## config.mk

```make
export PLATFORM = ihp-sg13g2
export DESIGN_NAME = wb_arbiter2
export DESIGN_NICKNAME = d
export VERILOG_FILES = /design/src/rtl/wb_arbiter2.sv
export SDC_FILE = /design/constraint.sdc
export NUM_CORES = 1
export LEC_CHECK = 0
export ABC_AREA = 0
export ABC_CLOCK_PERIOD_IN_PS = 1090
export BUFFER_PORTS_ARGS = -buffer_cell sg13g2_buf_2
export CORE_UTILIZATION = 28
export DETAILED_ROUTE_END_ITERATION = 10
export GPL_TIMING_DRIVEN = 0
export HOLD_SLACK_MARGIN = 0.12
export MAX_ROUTING_LAYER = Metal4
export PLACE_DENSITY_LB_ADDON = 0.3
export SKIP_CTS_REPAIR_TIMING = 1
export SLEW_MARGIN = 15
export SYNTH_ARGS = -nofsm -noshare
export SYNTH_HDL_FRONTEND = slang
export SYNTH_SLANG_ARGS = --single-unit
```

## constraint.sdc

```tcl
create_clock -name wb_clk_i -period 1.09 [get_ports wb_clk_i]
set_clock_uncertainty 0.2 [all_clocks]
set_input_delay 0.0545 -clock wb_clk_i [delete_from_list [all_inputs] [get_ports wb_clk_i]]
set_output_delay 0.0545 -clock wb_clk_i [all_outputs]
set_load 0.1 [all_outputs]
```

## src/rtl/wb_arbiter2.sv

```systemverilog
// -----------------------------------------------------------------------------
// wb_arbiter2
//
// Two-master, one-slave Wishbone arbiter. It shares a single-port word RAM
// between the instruction fetch port (m0) and the load/store port (m1).
// Arbitration is round-robin with one transfer per grant. A registered grant
// (state + owner) drives a combinational mux onto the slave bus. The slave ack
// is routed back only to the owning master. Every ack is followed by one
// mandatory IDLE cycle, so the slave sees stb drop between transfers.
//
// Optional feature (macro WB_ARB_TIMEOUT_EN):
//   When the macro is defined, a grant with no ack for TIMEOUT_CYCLES cycles is
//   released. The owner's err output pulses for the last of those cycles.
//   When the macro is undefined, both err outputs are tied low and a hung
//   slave holds the grant indefinitely.
//
// Parameters:
//   ADDR_WIDTH      byte-address width; the word address bus is [ADDR_WIDTH-1:2]
//   TIMEOUT_CYCLES  GRANT cycles without ack before the error release (>= 2);
//                   only used when WB_ARB_TIMEOUT_EN is defined
//
// Ports:
//   wb_clk_i, wb_rst_ni          clock, asynchronous active-low reset
//   mN_wb_adr_i/dat_i/we_i/sel_i master request fields (N = 0, 1)
//   mN_wb_cyc_i/stb_i            master cycle / strobe
//   mN_wb_dat_o                  slave read data, fanned out to both masters
//   mN_wb_ack_o                  slave ack, gated to the owning master
//   mN_wb_err_o                  timeout error pulse (0 without the feature)
//   s_wb_adr_o/dat_o/we_o/sel_o  muxed slave request fields
//   s_wb_cyc_o/stb_o             high while a grant is active
//   s_wb_ack_i/dat_i             slave ack and read data
// -----------------------------------------------------------------------------
module wb_arbiter2 #(
  parameter int ADDR_WIDTH     = 16,
  parameter int TIMEOUT_CYCLES = 255
) (
  input  logic                  wb_clk_i,
  input  logic                  wb_rst_ni,
  // master 0 (instruction fetch)
  input  logic [ADDR_WIDTH-1:2] m0_wb_adr_i,
  input  logic [31:0]           m0_wb_dat_i,
  output logic [31:0]           m0_wb_dat_o,
  input  logic                  m0_wb_we_i,
  input  logic [3:0]            m0_wb_sel_i,
  input  logic                  m0_wb_cyc_i,
  input  logic                  m0_wb_stb_i,
  output logic                  m0_wb_ack_o,
  output logic                  m0_wb_err_o,
  // master 1 (load/store)
  input  logic [ADDR_WIDTH-1:2] m1_wb_adr_i,
  input  logic [31:0]           m1_wb_dat_i,
  output logic [31:0]           m1_wb_dat_o,
  input  logic                  m1_wb_we_i,
  input  logic [3:0]            m1_wb_sel_i,
  input  logic                  m1_wb_cyc_i,
  input  logic                  m1_wb_stb_i,
  output logic                  m1_wb_ack_o,
  output logic                  m1_wb_err_o,
  // slave
  output logic [ADDR_WIDTH-1:2] s_wb_adr_o,
  output logic [31:0]           s_wb_dat_o,
  output logic                  s_wb_we_o,
  output logic [3:0]            s_wb_sel_o,
  output logic                  s_wb_cyc_o,
  output logic                  s_wb_stb_o,
  input  logic                  s_wb_ack_i,
  input  logic [31:0]           s_wb_dat_i
);

  typedef enum logic {
    ST_IDLE  = 1'b0,
    ST_GRANT = 1'b1
  } state_t;

  state_t r_state;
  logic   r_owner;
  logic   r_last;

  logic   w_req0;
  logic   w_req1;
  logic   w_grant;
  logic   w_next_owner;
  logic   w_timeout;

  assign w_req0  = m0_wb_cyc_i & m0_wb_stb_i;
  assign w_req1  = m1_wb_cyc_i & m1_wb_stb_i;
  assign w_grant = (r_state == ST_GRANT);

  // On a tie the master that did not win last time goes next. last resets to
  // 1, so m0 wins the first tie after reset.
  always_comb begin
    w_next_owner = 1'b0;
    if (w_req0 && w_req1) begin
      w_next_owner = ~r_last;
    end else begin
      w_next_owner = w_req1;
    end
  end

  // An out-of-range TIMEOUT_CYCLES shows up as this named block in the
  // elaborated hierarchy.
  if (TIMEOUT_CYCLES < 2) begin : g_timeout_cycles_below_min
  end

`ifdef WB_ARB_TIMEOUT_EN
  localparam int             CW      = $clog2(TIMEOUT_CYCLES + 1);
  localparam logic [CW-1:0]  TO_LAST = CW'(TIMEOUT_CYCLES - 1);

  logic [CW-1:0] r_count;

  // An ack in the same cycle takes priority over the timeout.
  assign w_timeout   = w_grant & ~s_wb_ack_i & (r_count == TO_LAST);
  assign m0_wb_err_o = w_timeout & ~r_owner;
  assign m1_wb_err_o = w_timeout &  r_owner;
`else
  assign w_timeout   = 1'b0;
  assign m0_wb_err_o = 1'b0;
  assign m1_wb_err_o = 1'b0;
`endif

  // Arbiter FSM. The grant ends on ack (or on timeout when that feature is
  // built in). GRANT always returns to IDLE, which gives the bubble cycle.
  always_ff @(posedge wb_clk_i or negedge wb_rst_ni) begin
    if (!wb_rst_ni) begin
      r_state <= ST_IDLE;
      r_owner <= 1'b0;
      r_last  <= 1'b1;
`ifdef WB_ARB_TIMEOUT_EN
      r_count <= '0;
`endif
    end else begin
      case (r_state)
        ST_IDLE: begin
          if (w_req0 || w_req1) begin
            r_state <= ST_GRANT;
            r_owner <= w_next_owner;
            r_last  <= w_next_owner;
`ifdef WB_ARB_TIMEOUT_EN
            r_count <= '0;
`endif
          end
        end
        ST_GRANT: begin
          if (s_wb_ack_i || w_timeout) begin
            r_state <= ST_IDLE;
          end
`ifdef WB_ARB_TIMEOUT_EN
          if (!s_wb_ack_i) begin
            r_count <= r_count + CW'(1);
          end
`endif
        end
        default: begin
          r_state <= ST_IDLE;
        end
      endcase
    end
  end

  // Slave-side mux follows the owner register. In IDLE stb is low, so
  // adr/dat/sel are don't-care, but we is forced low.
  assign s_wb_cyc_o = w_grant;
  assign s_wb_stb_o = w_grant;
  assign s_wb_adr_o = r_owner ? m1_wb_adr_i : m0_wb_adr_i;
  assign s_wb_dat_o = r_owner ? m1_wb_dat_i : m0_wb_dat_i;
  assign s_wb_sel_o = r_owner ? m1_wb_sel_i : m0_wb_sel_i;
  assign s_wb_we_o  = w_grant & (r_owner ? m1_wb_we_i : m0_wb_we_i);

  // Read data goes to both masters; each master qualifies it with its ack.
  assign m0_wb_dat_o = s_wb_dat_i;
  assign m1_wb_dat_o = s_wb_dat_i;

  assign m0_wb_ack_o = s_wb_ack_i & w_grant & ~r_owner;
  assign m1_wb_ack_o = s_wb_ack_i & w_grant &  r_owner;

endmodule

```

## ihp-sg13g2_excerpts/config.mk

```make
# From ihp-sg13g2/config.mk (excerpt)
# The design's config.mk overrides what is set with ?=.
export DONT_USE_CELLS += \
sg13g2_lgcp_1 \
sg13g2_sighold \
sg13g2_slgcp_1 \
sg13g2_dfrbp_2
export IO_PLACER_V ?= Metal2
export IO_PLACER_H ?= Metal3
export CORE_MARGIN ?= 17.5
export PLACE_DENSITY ?= 0.65
export MIN_ROUTING_LAYER    ?= Metal2
export MAX_ROUTING_LAYER    ?= Metal5
```

## ihp-sg13g2_excerpts/tech.lef

```lef
# From ihp-sg13g2/lef/sg13g2_tech.lef (excerpt)
LAYER Metal1
  TYPE ROUTING ;
  DIRECTION HORIZONTAL ;
  PITCH 0.42 ;
  WIDTH 0.16 ;
END Metal1
LAYER Metal2
  TYPE ROUTING ;
  DIRECTION VERTICAL ;
  PITCH 0.48 ;
  WIDTH 0.20 ;
END Metal2
LAYER Metal3
  TYPE ROUTING ;
  DIRECTION HORIZONTAL ;
  PITCH 0.42 ;
  WIDTH 0.20 ;
END Metal3
LAYER Metal4
  TYPE ROUTING ;
  DIRECTION VERTICAL ;
  PITCH 0.48 ;
  WIDTH 0.20 ;
END Metal4
LAYER Metal5
  TYPE ROUTING ;
  DIRECTION HORIZONTAL ;
  PITCH 0.42 ;
  WIDTH 0.20 ;
END Metal5
# From ihp-sg13g2/lef/sg13g2_stdcell.lef (excerpt)
SITE CoreSite
  CLASS CORE ;
  SIZE 0.48 BY 3.78 ;
END CoreSite
```

## ihp-sg13g2_excerpts/setRC.tcl

```tcl
# From ihp-sg13g2/setRC.tcl (excerpt)
# Resistance in kohm and capacitance in pF, per um of wire. Final timing uses extracted values instead.
set_layer_rc -layer Metal2 -resistance 2.53519E-03 -capacitance 1.69121E-04
set_layer_rc -layer Metal3 -resistance 1.54329E-03 -capacitance 1.82832E-04
set_layer_rc -layer Metal4 -resistance 6.31424E-04 -capacitance 1.66454E-04
set_layer_rc -layer Metal5 -resistance 6.84051E-04 -capacitance 8.57431E-05
set_wire_rc -signal -resistance 2.07259E-03 -capacitance 1.73072E-04
set_wire_rc -clock -resistance 2.48603E-03 -capacitance 1.44812E-04
```

## ihp-sg13g2_excerpts/cells.lib

```liberty
/* An excerpt, not the whole library; the values are those that the flow read. It holds, for a
   selection of cell families, the type with the most total area after synthesis. Some cells of the
   worst setup path after layout are included. Delay tables are given for some arcs of that path,
   cut to the rows and columns near its slews and loads. Where several tables fit an arc's edges,
   the slowest sets its delay; tables that set no delay on this path are left out. Further tables
   are examples, with their first few index points only. Everything else is left out. */
/* ihp-sg13g2/lib/sg13g2_stdcell_typ_1p20V_25C.lib */
library (sg13g2_stdcell_typ_1p20V_25C) {
  delay_model : table_lookup;
  capacitive_load_unit (1,pf);
  leakage_power_unit : "1pW";
  time_unit : "1ns";
  voltage_unit : "1V";
  nom_temperature : 25;
  nom_voltage : 1.2;
  operating_conditions (sg13g2_stdcell_typ_1p20V_25C) {
    process : 1;
    temperature : 25;
    voltage : 1.2;
  }
  power_lut_template (POWER_7x7ds1) {
    variable_1 : input_transition_time;
    variable_2 : total_output_net_capacitance;
  }
  lu_table_template (TIMING_DELAY_7x7ds1) {
    variable_1 : input_net_transition;
    variable_2 : total_output_net_capacitance;
  }
  cell (sg13g2_buf_1) {
    area : 7.2576;
    cell_leakage_power : 110.317;
    pin (X) {
      direction : "output";
      function : "A";
      max_capacitance : 0.3;
    }
    pin (A) {
      direction : "input";
      capacitance : 0.00226339;
    }
  }
  cell (sg13g2_buf_16) {
    area : 45.36;
    pin (X) {
      direction : "output";
      function : "A";
      max_capacitance : 4.8;
      timing () {
        related_pin : "A";
        timing_sense : positive_unate;
        timing_type : combinational;
        cell_rise (TIMING_DELAY_7x7ds1) {
          index_1 ("0.0186, 0.0966, 0.174");
          index_2 ("0.001, 0.3744");
          values ( \
            "0.0559696, 0.129942", \
            "0.09361, 0.168776", \
            "0.118026, 0.195208" \
          );
        }
      }
    }
    pin (A) {
      direction : "input";
      capacitance : 0.0170499;
    }
  }
  cell (sg13g2_buf_8) {
    area : 23.5872;
    pin (X) {
      direction : "output";
      function : "A";
      max_capacitance : 2.4;
      timing () {
        related_pin : "A";
        timing_sense : positive_unate;
        timing_type : combinational;
        cell_fall (TIMING_DELAY_7x7ds1) {
          index_1 ("0.0186, 0.0966");
          index_2 ("0.001, 0.1872, 0.312");
          values ( \
            "0.0630408, 0.128584, 0.164302", \
            "0.100198, 0.166951, 0.202729" \
          );
        }
      }
    }
    pin (A) {
      direction : "input";
      capacitance : 0.00856578;
    }
  }
  cell (sg13g2_dfrbpq_1) {
    area : 48.9888;
    cell_leakage_power : 510.516;
    pin (Q) {
      direction : "output";
      function : "IQ";
      max_capacitance : 0.3;
    }
    pin (CLK) {
      direction : "input";
      capacitance : 0.00276968;
    }
    pin (D) {
      direction : "input";
      capacitance : 0.00141962;
    }
    pin (RESET_B) {
      direction : "input";
      capacitance : 0.00508666;
    }
    ff (IQ,IQN) {
      clear : "RESET_B'";
      clocked_on : "CLK";
      next_state : "D";
    }
  }
  cell (sg13g2_dfrbpq_2) {
    area : 50.8032;
    pin (Q) {
      direction : "output";
      function : "IQ";
      max_capacitance : 0.6;
      timing () {
        related_pin : "CLK";
        timing_sense : non_unate;
        timing_type : rising_edge;
        cell_rise (TIMING_DELAY_7x7ds1) {
          index_1 ("0.0186, 0.0966, 0.174");
          index_2 ("0.001, 0.0468");
          values ( \
            "0.167479, 0.239245", \
            "0.205028, 0.276785", \
            "0.230715, 0.302456" \
          );
        }
      }
    }
    pin (CLK) {
      direction : "input";
      capacitance : 0.00277906;
    }
    pin (D) {
      direction : "input";
      capacitance : 0.00142328;
    }
    pin (RESET_B) {
      direction : "input";
      capacitance : 0.00513072;
    }
    ff (IQ,IQN) {
      clear : "RESET_B'";
      clocked_on : "CLK";
      next_state : "D";
    }
  }
  cell (sg13g2_mux2_1) {
    area : 18.144;
    cell_leakage_power : 246.339;
    pin (X) {
      direction : "output";
      function : "(!S*A0)+(S*A1)";
      max_capacitance : 0.3;
      timing () {
        related_pin : "S";
        timing_sense : negative_unate;
        timing_type : combinational;
        when : "(A0 * !A1)";
        cell_fall (TIMING_DELAY_7x7ds1) {
          index_1 ("0.0186, 0.0966, 0.174");
          index_2 ("0.001, 0.0234");
          values ( \
            "0.138607, 0.204684", \
            "0.171992, 0.237997", \
            "0.193266, 0.259153" \
          );
        }
      }
      internal_power () {
        related_pin : "S";
        rise_power (POWER_7x7ds1) {
          index_1 ("0.0186, 0.0966");
          index_2 ("0.001, 0.0234");
          values ( \
            "0.00907677, 0.00945737", \
            "0.00898543, 0.00934673" \
          );
        }
      }
    }
    pin (A0) {
      direction : "input";
      capacitance : 0.00278055;
    }
    pin (A1) {
      direction : "input";
      capacitance : 0.00288461;
    }
    pin (S) {
      direction : "input";
      capacitance : 0.00505031;
    }
  }
}
```

# Yosys cells after proc, flatten, opt, wreduce, memory -nomap -nowiden

Index checks and enable logic that the tools add are counted.
W data, S select, Z words.

Register bits: 3
Bits of input ports: 141
Output and inout bits: 121
Word-level logic and storage cells: 23

Muxes and demuxes: 8
Bitwise operators: 9
Reduce and logical (&&, ||, !) cells: 3

Operators by type and width:

| kind                | count |
|---|---|
| $mux W32            | 1 |
| $mux W14            | 1 |
| $and A1 B1 Y1       | 6 |
| $mux W1             | 4 |
| $mux W4             | 1 |
| $not A1 Y1          | 3 |
| $pmux W1 S2         | 1 |
| $reduce_and A2 Y1   | 1 |
| $logic_and A1 B1 Y1 | 1 |
| $logic_or A1 B1 Y1  | 1 |

# Logic depth before layout (Yosys ltp)

Depth after elaboration: 4
Depth in mapped cells: 4
Depth with buffers taken out: 3

# Worst setup path before layout

OpenSTA, ideal clock, no wires.

Path kind: flip-flop to output port
Start: register r_state, in the netlist s_wb_cyc_o
End: output m0_wb_ack_o
Data arrival time: 1254 ps
Required time: 835 ps
Path slack: -418 ps
Cell stages (with the launch flop): 3
Buffers on the path: 0
Cells stage by stage: dfrbpq_1 > nand2_1 > nor2_1

Cells in the longest elaborated chain, start to end: 2

Ends and longest elaborated chain:

| element                    | RTL line | source |
|---|---|---|
| from (decl)                | 75       | `state_t r_state;` |
| from (signal assigned)     | 125      | `r_state <= ST_IDLE;` |
| from (signal assigned)     | 135      | `r_state <= ST_GRANT;` |
| from (signal assigned)     | 145      | `r_state <= ST_IDLE;` |
| $and A1 B1 Y1 (2 in a row) | 173      | `assign m0_wb_ack_o = s_wb_ack_i & w_grant & ~r_owner;` |
| to (decl)                  | 47       | `output logic m0_wb_ack_o,` |

Every way passes these cells.

# Worst setup path after layout

Start: register r_owner
End: output s_wb_dat_o[8]

Cells in the longest elaborated chain, start to end: 1

Ends and longest elaborated chain:

| element                | RTL line | source |
|---|---|---|
| from (decl)            | 76       | `logic r_owner;` |
| from (signal assigned) | 136      | `r_owner <= w_next_owner;` |
| $mux W32               | 165      | `assign s_wb_dat_o = r_owner ? m1_wb_dat_i : m0_wb_dat_i;` |
| to (decl)              | 61       | `output logic [31:0] s_wb_dat_o,` |

Every way passes these cells.

# Cells and area after synthesis, for the excerpt's cell types

Instances and area:

| cell                          | count | total area (µm²) |
|---|---|---|
| mux2_1                        | 48    | 870.9 |
| buf_1                         | 67    | 486.3 |
| buf_16                        | 6     | 272.2 |
| dfrbpq_1                      | 3     | 147.0 |
| types not in the excerpt (12) | 17    | 194.1 |
| total                         | 141   | 1970.4 |

# Slew, load and delay along the final worst setup path

Extracted parasitics: loads include the wires, and delays are computed at the effective capacitance, not at the whole load.

Path kind: flip-flop to output port
Clock arrival at the launching flip-flop: 0.1530 ns

Arc by arc:

| cell     | arc    | transitions | wire delay to the input (ns) | input slew (ns) | fanout | load (pF) | arc delay (ns) | output arrival (ns) |
|---|---|---|---|---|---|---|---|---|
| dfrbpq_2 | CLK->Q | rise->rise  | 0.0000                       | 0.0268          | 2      | 0.0295    | 0.2158         | 0.3688 |
| buf_16   | A->X   | rise->rise  | 0.0005                       | 0.0710          | 8      | 0.1067    | 0.1022         | 0.4714 |
| buf_16   | A->X   | rise->rise  | 0.0007                       | 0.0406          | 3      | 0.0350    | 0.0733         | 0.5454 |
| buf_16   | A->X   | rise->rise  | 0.0003                       | 0.0233          | 8      | 0.0617    | 0.0700         | 0.6157 |
| mux2_1   | S->X   | rise->fall  | 0.0009                       | 0.0285          | 1      | 0.0192    | 0.1964         | 0.8130 |
| buf_8    | A->X   | fall->fall  | 0.0004                       | 0.0837          | 1      | 0.1062    | 0.1301         | 0.9436 |

Data arrival time: 0.9457 ns
Required time: 0.8355 ns
Path slack: -0.1102 ns

==> results.sh <==
export IMPL_outcome="finished with violations"
export IMPL_violations="setup timing"
export IMPL_chipHeight_um=119
export IMPL_cts_root_buf="buf_4"
export IMPL_boundaryPins=262
export IMPL_taps=0
export IMPL_maximum_count_of_clock_buffers_along_a_single_path=2
export IMPL_tightest_hold_check_type="flop to flop"
export IMPL_globalRouteOverflowTotal=0
export IMPL_timing_worst_setup_path_type="flop to output port"
export IMPL_p_switching_uw=2820
export IMPL_power_dens_cells_nw_per_um2=986
export IMPL_antenna_violations_before_repair=0
export IMPL_remaining_max_slew_budget_at_the_tightest_pin=0.908
export IMPL_yosys_register_bits=3
export IMPL_final_net_count=529
export IMPL_die_x_um=119
export IMPL_crit_path_max_fanout=8
export IMPL_place_worst_setup_slack_ns=-0.594
export IMPL_tritoncts="built"
export IMPL_die_area_um2=14100
export IMPL_post_route_period_util=1.10
export IMPL_finalWorstPathRequiredPeriod_ns=1.20
export IMPL_area_growth_synth_to_final_pct=163
export IMPL_clk_pin_slew_worst_paths_ns=0.03
export IMPL_clkLatencyLatePin_ns=0.15
export IMPL_route_detailed_vias_per_inst=5.22
export IMPL_avgSynthCellArea_um2=14.0
export IMPL_max_cap_violations=0
export IMPL_critPathSlowestCell="dfrbpq_2"
export IMPL_clock_power_share=0.027
export IMPL_worst_setup_path_start_kind="flop"
export IMPL_final_max_slew_viol_count=0
export IMPL_crit_path_cell_trace="buf_16 -> buf_16 -> buf_16 -> mux2_1 -> buf_8"
export IMPL_synth_top_cells_by_count="buf_1 (67), mux2_1 (48), buf_16 (6)"
export IMPL_timing_critical_path_arrival_ns=0.95
export IMPL_detailedPlacementHpwl_um=11000
export IMPL_placementRows=21
export IMPL_synth_most_common_cell="buf_1"
export IMPL_number_of_global_route_vias_before_repair=1833
export IMPL_initial_utilization=0.297
export IMPL_report_final_setup_viol=39
export IMPL_synth_seq_area_share=0.0746
export IMPL_finalWorstSetupSlack_ns=-0.110
export IMPL_wl_per_cell_um=39.1
export IMPL_drt_antenna_net_count=0
export IMPL_whs_path_depth=1
export IMPL_dr_first_iter_drc_count=87
export IMPL_yosys_warnings=1
export IMPL_internal_power_uw=2290
export IMPL_final_layout_size_suffix_gt1_frac=0.641
export IMPL_wl_metal4_um=655
export IMPL_crit_path_frequent_cell="buf_16"
export IMPL_r2r_setup_slack_ns=0.14
export IMPL_maximum_vdd_ir_drop_uv=11500
export IMPL_vias=2019
export IMPL_htree_levels=1
export IMPL_pin_count_of_the_biggest_net_entering_global_routing=9
export IMPL_report_final_hold_viol_count=0
export IMPL_worstSetupEndpointType="output port"
export IMPL_slowest_delay_ns=0.22
export IMPL_fmaxAchievable_mhz=833
export IMPL_portBuffers=227
export IMPL_power_total_uw=5110
export IMPL_routed_wl_metal3_um=6060
export IMPL_gr_usage_all_layers=0.149
export IMPL_synthDistinctLibCells=16
export IMPL_gp_routability_congestion=0.817
export IMPL_synth_area_top_cells="mux2_1 (44%), buf_1 (25%), buf_16 (14%), dfrbpq_1 (7.5%), mux2_2 (3.0%)"
export IMPL_switching_share=0.551
export IMPL_synth_largest_type_area_fraction=0.442
export IMPL_mappedNetlistArea_um2=1970
export IMPL_yosysTopAreaCell="mux2_1"
export IMPL_num_antenna_cells=0
export IMPL_cts_buffers=3
export IMPL_route_final_wire_length_um=15100
export IMPL_drtPass1Iterations=4
export IMPL_cts_sink_count=3
export IMPL_drc=0
export IMPL_number_of_max_fanout_violations_in_the_final_report=0
export IMPL_synthFlopType="dfrbpq_1"
export IMPL_first_pass_grt_wire_length_um=15900
export IMPL_pwr_share_comb=0.928
export IMPL_timing_critical_path_required_ns=0.84
export IMPL_wl_metal2_um=8410
export IMPL_synthCells=141
export IMPL_core_area_um2=6630
export IMPL_rsz0062_at_grt="yes"
export IMPL_timing_reg2reg_worst_path_depth=2
export IMPL_power_leakage_uw=0.169
export IMPL_power_share_sequential=0.045
export IMPL_worst_slew_pin_transition_ns=0.232
power by group through the flow:
stage | clock (uW) | combinational, uW | sequential [uW]
CTS | 143 | 3720 | 224
floorplan | 0 | 3010 | 249
global route | 154 | 4830 | 235
detailed placement | 0 | 3710 | 224
finish | 140 | 4740 | 230
global placement | 0 | 3650 | 230
layout by cell type, fill, tap and decap left out, types with 2 or more instances in the layout:
| cell type | synthesis | layout |
|---|---|---|
| buf_2 | 0 | 174 |
| buf_4 | 0 | 6 |
| dfrbpq_2 | 0 | 2 |
| o21ai_1 | 2 | 2 |
| mux2_1 | 48 | 48 |
| nand2_1 | 2 | 2 |
| dlygate4sd3_1 | 0 | 7 |
| buf_16 | 6 | 10 |
| tielo | 1 | 2 |
| buf_8 | 0 | 52 |
| buf_1 | 67 | 68 |
| mux2_2 | 3 | 3 |
through the flow:
step	utilization	TNS (ns)	std cells	hold slack [ns]	area, um2
3_3_place_gp	0.610	0	369	0.0230	4040
2_1_floorplan	-	0	142	-0.0677	1980
5_1_grt	0.782	-3.81	387	0.145	5190
4_1_cts	0.625	-31.99	380	-0.138	4140
3_5_place_dp	0.617	-22.95	376	0.0210	4090
6_report	0.782	-2.49	387	0.129	5190
worst paths after layout:
check / start / to
max: r_owner$_DFFE_PN0P_ / s_wb_dat_o[8]
min: r_last$_DFFE_PN1P_ / r_last$_DFFE_PN1P_
max reg2reg: s_wb_cyc_o$_DFF_PN0_ / s_wb_cyc_o$_DFF_PN0_
min reg2reg: r_last$_DFFE_PN1P_ / r_last$_DFFE_PN1P_
max in group asynchronous: wb_rst_ni / s_wb_cyc_o$_DFF_PN0_
min in group asynchronous: wb_rst_ni / r_owner$_DFFE_PN0P_
flip-flops by register name, indices dropped and copies added, names as in the netlist:
signal,count
r_last,1
r_owner,1
s_wb_cyc_o,1
area by class of cell:
class	count	area, um2
multi-input cells	64	1060
flip-flops and latches	3	151
tie cells	2	14.5
repair buffers	243	3240
plain buffers	71	668
clock buffers	3	43.5
fillers	265	1440
clock inverters	1	5.44
logic make-up after synthesis:
kind of cell           after synthesis  share of synthesized area
other                                1                    0.00368
AO/OA/AOI/OAI                        5                     0.0276
buffers and inverters               73                      0.385
AND/OR/NAND/NOR                      8                     0.0368
flip-flops                           3                     0.0746
multiplexers                        51                      0.472
critical path: cells and delay by family, from the launching register on:
family	cells	cell delay, ns
buf+inv	4	0.37
flops	1	0.22
mux	1	0.20
metal layers:
layer	GRT usage	share of wire	vias up
Metal5	-	0	-
Metal4	0	0.043	0
Metal3	0.171	0.40	100
Metal2	0.268	0.56	1013
Metal1	-	-	906
Note: power is estimated with default switching activity, not from simulation.
